`src/rtl/rr_mux_arbiter.sv`:
```
`default_nettype none
//==============================================================================
// rr_mux_arbiter : round-robin owner/hold arbiter driving a shared mux select.
// Optional macro ARB_TIMEOUT_EN adds a forced-release hold timer.  Rev 1.0
//==============================================================================
module rr_mux_arbiter #(
  parameter int p_sel_width = 2,
  parameter int p_timeout   = 16
) (
  input  logic                          i_w_clk,
  input  logic                          i_w_rst_n,
  input  logic [(1<<p_sel_width)-1:0]   i_w_req,
  input  logic                          i_w_done,
  output logic [(1<<p_sel_width)-1:0]   o_w_grant,
  output logic [p_sel_width-1:0]        o_w_sel,
  output logic                          o_w_valid,
  output logic                          o_w_timeout
);

  localparam int       c_num_req  = 1 << p_sel_width;
  localparam logic [0:0] c_st_idle = 1'b0;
  localparam logic [0:0] c_st_hold = 1'b1;

  logic [0:0]             r_state;
  logic [p_sel_width-1:0] r_last;
  logic [p_sel_width-1:0] r_sel;
  logic [c_num_req-1:0]   r_grant;
  logic                   r_valid;

  logic [p_sel_width-1:0] w_base;
  logic [c_num_req-1:0]   w_req_masked;
  logic [p_sel_width-1:0] w_winner;
  logic                   w_found;
  logic                   w_norm_rel;
  logic                   w_force;
  logic                   w_release;

  // While holding, the search starts after the owner and excludes it, so a
  // releasing owner can only win again after an idle cycle.
  always_comb begin
    w_base       = (r_state == c_st_hold) ? r_sel : r_last;
    w_req_masked = i_w_req;
    if (r_state == c_st_hold) begin
      w_req_masked[r_sel] = 1'b0;
    end
    w_found  = 1'b0;
    w_winner = '0;
    for (int i = 0; i < c_num_req; i++) begin
      if (!w_found && w_req_masked[w_base + p_sel_width'(i + 1)]) begin
        w_found  = 1'b1;
        w_winner = w_base + p_sel_width'(i + 1);
      end
    end
  end

  assign w_norm_rel = i_w_done || !i_w_req[r_sel];
  assign w_release  = (r_state == c_st_hold) && (w_norm_rel || w_force);

  always_ff @(posedge i_w_clk) begin
    if (!i_w_rst_n) begin
      r_state <= c_st_idle;
      r_last  <= p_sel_width'(c_num_req - 1);
      r_sel   <= '0;
      r_grant <= '0;
      r_valid <= 1'b0;
    end else begin
      case (r_state)
        c_st_idle: begin
          if (w_found) begin
            r_state <= c_st_hold;
            r_sel   <= w_winner;
            r_grant <= {{(c_num_req-1){1'b0}}, 1'b1} << w_winner;
            r_valid <= 1'b1;
          end
        end
        default: begin
          if (w_release) begin
            r_last <= r_sel;
            if (w_found) begin
              r_sel   <= w_winner;
              r_grant <= {{(c_num_req-1){1'b0}}, 1'b1} << w_winner;
            end else begin
              r_state <= c_st_idle;
              r_grant <= '0;
              r_valid <= 1'b0;
            end
          end
        end
      endcase
    end
  end

`ifdef ARB_TIMEOUT_EN
  localparam int c_cnt_w = $clog2(p_timeout) + 1;

  logic [c_cnt_w-1:0] r_cnt;
  logic               r_timeout;
  logic               w_new_grant;

  assign w_new_grant = w_found && ((r_state == c_st_idle) || w_release);
  // Counter reads p_timeout-1 during the owner's p_timeout-th held cycle.
  assign w_force     = (r_state == c_st_hold) && (r_cnt == c_cnt_w'(p_timeout - 1));

  always_ff @(posedge i_w_clk) begin
    if (!i_w_rst_n) begin
      r_cnt     <= '0;
      r_timeout <= 1'b0;
    end else begin
      r_timeout <= w_release && w_force && !w_norm_rel;
      if (w_new_grant) begin
        r_cnt <= '0;
      end else if (r_state == c_st_hold) begin
        r_cnt <= r_cnt + c_cnt_w'(1);
      end
    end
  end

  assign o_w_timeout = r_timeout;
`else
  assign w_force     = 1'b0;
  assign o_w_timeout = 1'b0;
`endif

  assign o_w_grant = r_grant;
  assign o_w_sel   = r_sel;
  assign o_w_valid = r_valid;

endmodule
`default_nettype wire

```
`config.mk`:
```
export PLATFORM = asap7
export DESIGN_NAME = rr_mux_arbiter
export DESIGN_NICKNAME = d
export VERILOG_FILES = /design/src/rtl/rr_mux_arbiter.sv
export SDC_FILE = /design/constraint.sdc
export NUM_CORES = 1
export LEC_CHECK = 0
export ABC_AREA = 1
export BUFFER_PORTS_ARGS = -buffer_cell BUFx2_ASAP7_75t_R
export CAP_MARGIN = 15
export CORE_MARGIN = 2.5
export CORE_UTILIZATION = 60
export CORNER = TC
export CTS_CLUSTER_DIAMETER = 30
export DETAILED_ROUTE_END_ITERATION = 10
export PLACE_DENSITY = 0.9
export SETUP_SLACK_MARGIN = 20.0
export SLEW_MARGIN = 20
export SYNTH_ARGS = -nofsm -noshare
export SYNTH_HDL_FRONTEND = slang
export SYNTH_SLANG_ARGS = --single-unit
```
`constraint.sdc`:
```
# times in ps, capacitances in fF
create_clock -name i_w_clk -period 620 [get_ports i_w_clk]
set_clock_uncertainty 15 [all_clocks]
set_input_delay 186 -clock i_w_clk [delete_from_list [all_inputs] [get_ports i_w_clk]]
set_output_delay 186 -clock i_w_clk [all_outputs]
set_load 5 [all_outputs]
```
# Word-level counts from Yosys, hierarchy flattened
# Index checks and enable logic that the tools add are counted.
[totals]
reg_bits = 10
elab_cells = 69
[op_classes]
addsub = 3
n_lt_le_gt_ge = 6
eq_ne = 2
shift = 1
muxes = 36
bitwise = 2
reduce_logical = 14
[op_table]
columns = ["operator", "n"]
rows = [
  ["4-bit 2-to-1 mux", 5],
  ["1-bit 2-to-1 mux", 17],
  ["2-bit 2-to-1 mux", 8],
  ["2-bit by 3-bit less-than comparator with 1-bit output (second input constant)", 5],
  ["1-bit binary-select mux with 2-bit select", 5],
  ["1-bit logical AND", 5],
  ["2-bit adder (second input constant)", 2],
  ["4-bit AND", 1],
  ["1-bit logical NOT", 4],
  ["4-bit inverter", 1],
  ["2-bit AND reduction", 2],
  ["1-bit by 2-bit left shift with 4-bit output (first input constant)", 1],
  ["3-bit AND reduction", 1],
  ["2-bit by 1-bit adder with 2-bit output (second input constant)", 1],
  ["1-bit demux with 2-bit select", 1],
  ["2-bit by 1-bit greater-or-equal comparator with 1-bit output (second input constant)", 1],
  ["2-bit by 1-bit inequality test with 1-bit output (second input constant)", 1],
  ["2-bit inequality test (second input constant)", 1],
  ["2-bit nonzero test", 1],
  ["1-bit logical OR", 1],
]

# Logic depth before layout (Yosys ltp)
[logic_depth]
depth_word = 23
depth_mapped = 15
depth_no_buf = 13

# Worst setup path before layout
# OpenSTA, ideal clock, no wires.
[synth_path]
kind = "in2reg"
start = "in i_w_req[3]"
end = "reg r_sel[1], in the netlist o_w_sel[1]"
t_arrival_ps = 399.5
t_required_ps = 584.1
slack_ps = 184.6
path_stages = 11
path_buffers = 0
path_cell_list = "INVx1 -> AOI21x1 -> INVx1 -> NAND2x1 -> AND3x1 -> INVx1 -> NAND2x2 -> NOR2x2 -> NOR2x2 -> OAI21x1 -> AOI21x1"
[synth_between]
elab_chain_cells = 17
[synth_rtl]
columns = ["item", "line", "rtl"]
rows = [
  ["from (decl)", "12", "input logic [(1<<p_sel_width)-1:0] i_w_req,"],
  ["4-bit AND (no line)", "n/a", ""],
  ["4-bit 2-to-1 mux", "43", "if (r_state == c_st_hold) begin"],
  ["1-bit binary-select mux with 2-bit select", "49", "if (!w_found && w_req_masked[w_base + p_sel_width'(i + 1)]) begin"],
  ["1-bit 2-to-1 mux (implied by the code)", "49", ""],
  ["1-bit 2-to-1 mux", "49", ""],
  ["1-bit logical NOT", "49", ""],
  ["1-bit logical AND", "49", ""],
  ["1-bit 2-to-1 mux", "49", ""],
  ["1-bit logical NOT", "49", ""],
  ["1-bit logical AND", "49", ""],
  ["1-bit 2-to-1 mux", "49", ""],
  ["1-bit logical NOT", "49", ""],
  ["1-bit logical AND", "49", ""],
  ["2-bit 2-to-1 mux or 1-bit 2-to-1 mux (tied branches)", "49", ""],
  ["2-bit 2-to-1 mux", "69, 79", ""],
  ["2-bit 2-to-1 mux", "77", "if (w_release) begin"],
  ["2-bit 2-to-1 mux", "67", "case (r_state)"],
  ["to (signal assigned)", "71", "r_sel <= w_winner;"],
  ["to (signal assigned)", "80", "r_sel <= w_winner;"],
  ["to (decl)", "26", "logic [p_sel_width-1:0] r_sel;"],
]
# Several ways; a longest one is shown, not always the timed one. The select of a mux whose other input is x is not followed.
# A chain may end at the register's enable or synchronous reset.

# Final worst setup path
[layout_path]
start = "reg r_state"
end = "reg r_grant[3], in the netlist o_w_grant[3]"
[layout_between]
elab_chain_cells = 18
[layout_rtl]
columns = ["item", "line", "rtl"]
rows = [
  ["from (decl)", "24", "logic [0:0] r_state;"],
  ["from (signal assigned)", "61", "r_state <= c_st_idle;"],
  ["from (signal assigned)", "70", "r_state <= c_st_hold;"],
  ["from (signal assigned)", "83", "r_state <= c_st_idle;"],
  ["2-bit 2-to-1 mux", "41", "w_base = (r_state == c_st_hold) ? r_sel : r_last;"],
  ["2-bit by 1-bit adder with 2-bit output", "49, 51", ""],
  ["1-bit binary-select mux with 2-bit select", "49", ""],
  ["1-bit 2-to-1 mux (implied by the code)", "49", ""],
  ["1-bit 2-to-1 mux", "49", ""],
  ["1-bit logical NOT", "49", ""],
  ["1-bit logical AND", "49", ""],
  ["1-bit 2-to-1 mux", "49", ""],
  ["(+2 left out)", "n/a", ""],
  ["1-bit 2-to-1 mux", "49", ""],
  ["1-bit logical NOT", "49", ""],
  ["1-bit logical AND", "49", ""],
  ["2-bit 2-to-1 mux", "49", ""],
  ["1-bit by 2-bit left shift with 4-bit output", "72, 81", ""],
  ["4-bit 2-to-1 mux", "79", "if (w_found) begin"],
  ["4-bit 2-to-1 mux", "77", ""],
  ["4-bit 2-to-1 mux", "67", ""],
  ["to (signal assigned)", "72", "r_grant <= {{(c_num_req-1){1'b0}}, 1'b1} << w_winner;"],
  ["to (signal assigned)", "81", "r_grant <= {{(c_num_req-1){1'b0}}, 1'b1} << w_winner;"],
  ["to (decl)", "27", "logic [c_num_req-1:0] r_grant;"],
]
# Several ways; a longest one is shown, not always the timed one. The select of a mux whose other input is x is not followed.

==> impl_metrics.env <==
export IMPL_endpoint="o_w_grant[3]$_SDFFE_PN0P_"
export IMPL_status="complete, no violations"
export IMPL_vias_per_cell=5.96
export IMPL_pwr_share_comb_pct=76.4
export IMPL_totalWireLength_um=299
export IMPL_final_area_um2=18.5
export IMPL_numPortBuffers=13
export IMPL_io_pins=15
export IMPL_dieHeight_um=10.3
export IMPL_rsz0062_at_grt="no"
export IMPL_vdd_drop_max_mv=4.72
export IMPL_cp_arrival_ps=455
export IMPL_clkTransAtPathRegs_ps=20
export IMPL_final_common_cell="INVx1"
export IMPL_wl_m4_um=15
export IMPL_tns_ps=0
export IMPL_cts_tree="done"
export IMPL_die_area_um2=106
export IMPL_seqCellArea_um2=2.92
export IMPL_clock_sinks=10
export IMPL_postCtsSetupBuffers=0
export IMPL_fmax_mhz=2260
export IMPL_yosys_top_cells_area="DFFHQNx1, AOI21x1, OAI21x1, NAND2x1, NOR2x1"
export IMPL_ant_nets=0
export IMPL_num_rows=18
export IMPL_avgRoutedWirePerCell_um=1.53
export IMPL_max_slew_margin_pct=63.2
export IMPL_maxSlewViolCount=0
export IMPL_power_share_sequential_pct=17.4
export IMPL_num_fill_cells=147
export IMPL_core_area_um2=25.5
export IMPL_m3RoutedLength_um=160
export IMPL_yosys_warnings=1
export IMPL_cp_end_kind="register"
export IMPL_cts_buffer_depth=2
export IMPL_diodes=0
export IMPL_postCtsHoldBufs=0
export IMPL_cp_start_kind="register"
export IMPL_cp_startpoint="r_state$_SDFF_PN0_"
export IMPL_required_ps=633
export IMPL_p_per_area_mw_per_mm2=12900
export IMPL_m2_length_um=107
export IMPL_start_util_pct=66.2
export IMPL_hpwl_um=267
export IMPL_gp_congestion=0.455
export IMPL_critPathMaxFanout=12
export IMPL_cts_resized=0
export IMPL_p_int_mw=0.0964
export IMPL_drt_pass1_iter_count=2
export IMPL_hp_class="reg -> reg"
export IMPL_clock_latency_ps=41
export IMPL_power_leakage_nw=12.9
export IMPL_route_vias_total=1168
export IMPL_fin_crit_ps=442
export IMPL_reg2reg_depth=10
export IMPL_grt_pass1_vias=1141
export IMPL_highest_layer="M5"
export IMPL_syn_area_per_cell_um2=0.113
export IMPL_period_share_pct=71.3
export IMPL_cts_root_buffer="BUFx2"
export IMPL_crit_reg2reg_launch="r_state$_SDFF_PN0_"
export IMPL_synth_seq_area_share_pct=17.3
export IMPL_synth_top_area_share_pct=17.3
export IMPL_post_place_cells=192
export IMPL_yosysUniqueCellTypes=25
export IMPL_syn_cell_area_um2=16.9
export IMPL_max_cap_viol_count=0
export IMPL_track_usage_pct=3.57
export IMPL_worst_pin_slew_ps=118
export IMPL_ys_ff_latch=10
export IMPL_switchingPower_mw=0.142
export IMPL_reg2reg_to="o_w_grant[3]$_SDFFE_PN0P_"
export IMPL_layout_common_cells="INVx1, AOI21x1, NAND2x1"
export IMPL_setup_violations_final=0
export IMPL_multi_input_area_um2=11.9
export IMPL_drive_gt1_share_pct=24.4
export IMPL_synth_top_area_cell="DFFHQNx1"
export IMPL_numCtsBuffers=3
export IMPL_critical_path_class="reg -> reg"
export IMPL_rrSetupSlack_ps=178
export IMPL_drt_initial_drc_count=11
export IMPL_area_growth_pct=9.86
export IMPL_grt_start_max_net_pins=13
export IMPL_pwr_share_clk_pct=6.3
export IMPL_htreeDepth=1
export IMPL_final_nets=168
export IMPL_die_x_um=10.3
export IMPL_dpl_cell_area_um2=18.2
export IMPL_grt_pass1_wl_um=510
export IMPL_drc=0
export IMPL_finalNonFillerCells=196
export IMPL_synth_nets=156
export IMPL_p_sw_share_pct=59.6
export IMPL_hold_viol=0
export IMPL_synth_cells=149
export IMPL_grt_ovfl_total=0
[metrics by stage]
| stage | utilization [%] | worst slack, ps | power (mW) | hold slack, ps |
|---|---|---|---|---|
| after floorplan | - | 185 | 0.211 | 42.1 |
| after global routing | 72.7 | 162 | 0.249 | 48.4 |
| after CTS | 72.7 | 178 | 0.239 | 45.4 |
| after detailed placement | 71.4 | 146 | 0.225 | 45.7 |
| final | 72.7 | 178 | 0.239 | 44.8 |
| after global placement | 71.4 | 151 | 0.221 | 44.7 |
[layer usage]
metal / vias to the layer above / global-route usage (%)
M2: 620 / 7.09
M3: 45 / 7.61
M5: 0 / 1.80
M6: 0 / 0
M7: - / 0
M4: 13 / 0.666
M1: 490 / -
[cells in the mapped netlist (all sizes together)]
| cell type | count |
|---|---|
| NAND3 | 7 |
| AO21 | 6 |
| TIELO | 1 |
| OR2 | 2 |
| XNOR2 | 1 |
| XOR2 | 1 |
| AOI221 | 1 |
| INV | 26 |
| DFFHQN | 10 |
| NAND2 | 24 |
| NOR2 | 22 |
| AND3 | 2 |
| AO221 | 2 |
| AOI21 | 20 |
| OAI21 | 15 |
| BUF | 6 |
| AND2 | 3 |
[state kept, by name (all words and copies together), names as in the netlist]
name	flops
o_w_valid	1
o_w_grant	4
o_w_sel	2
r_last	2
r_state	1
[worst max-delay path, cell delays in order, from the launching register on]
cell      delay (ps)
DFFHQNx1         103
NOR2x2            44
NOR2x2            46
XOR2x1            49
OAI21x1           25
NAND2x2           28
NAND3x2           22
OAI21x1           26
NAND2x2           23
OR2x2             30
AOI21x1           11
[final cells by class]
type	count	area share [%]
tap	36	5.67
timing repair buffer	13	5.12
inverter	26	7.09
sequential	10	15.7
multi-input combinational	106	64.3
clock buffer	4	1.81
tie	1	0.236
[power by group through the flow]
stage | sequential [mW] | combinational (mW) | clock (mW)
floorplan | 0.0352 | 0.176 | 0
detailed placement | 0.0423 | 0.183 | 0
global route | 0.0419 | 0.191 | 0.0156
CTS | 0.0415 | 0.183 | 0.0148
global placement | 0.0421 | 0.179 | 0
finish | 0.0414 | 0.182 | 0.0149
[cells by family after synthesis]
group,synth area share (%)
AO/OA/AOI/OAI,30.3
XOR/XNOR,1.99
buffers and inverters,11.8
flip-flops,17.3
other,0.260
AND/OR/NAND/NOR,38.4
[how the worst min path moves through the flow]
stage,end,depth (start not counted),start
5_1_grt,o_w_valid$_SDFFE_PN0P_,1,o_w_valid$_SDFFE_PN0P_
2_1_floorplan,o_w_valid$_SDFFE_PN0P_,1,o_w_valid$_SDFFE_PN0P_
4_1_cts,o_w_valid$_SDFFE_PN0P_,1,o_w_valid$_SDFFE_PN0P_
6_report,o_w_valid$_SDFFE_PN0P_,1,o_w_valid$_SDFFE_PN0P_
3_5_place_dp,o_w_valid$_SDFFE_PN0P_,1,o_w_valid$_SDFFE_PN0P_
3_3_place_gp,o_w_valid$_SDFFE_PN0P_,1,o_w_valid$_SDFFE_PN0P_
Note: power is estimated with default switching activity, not from simulation.
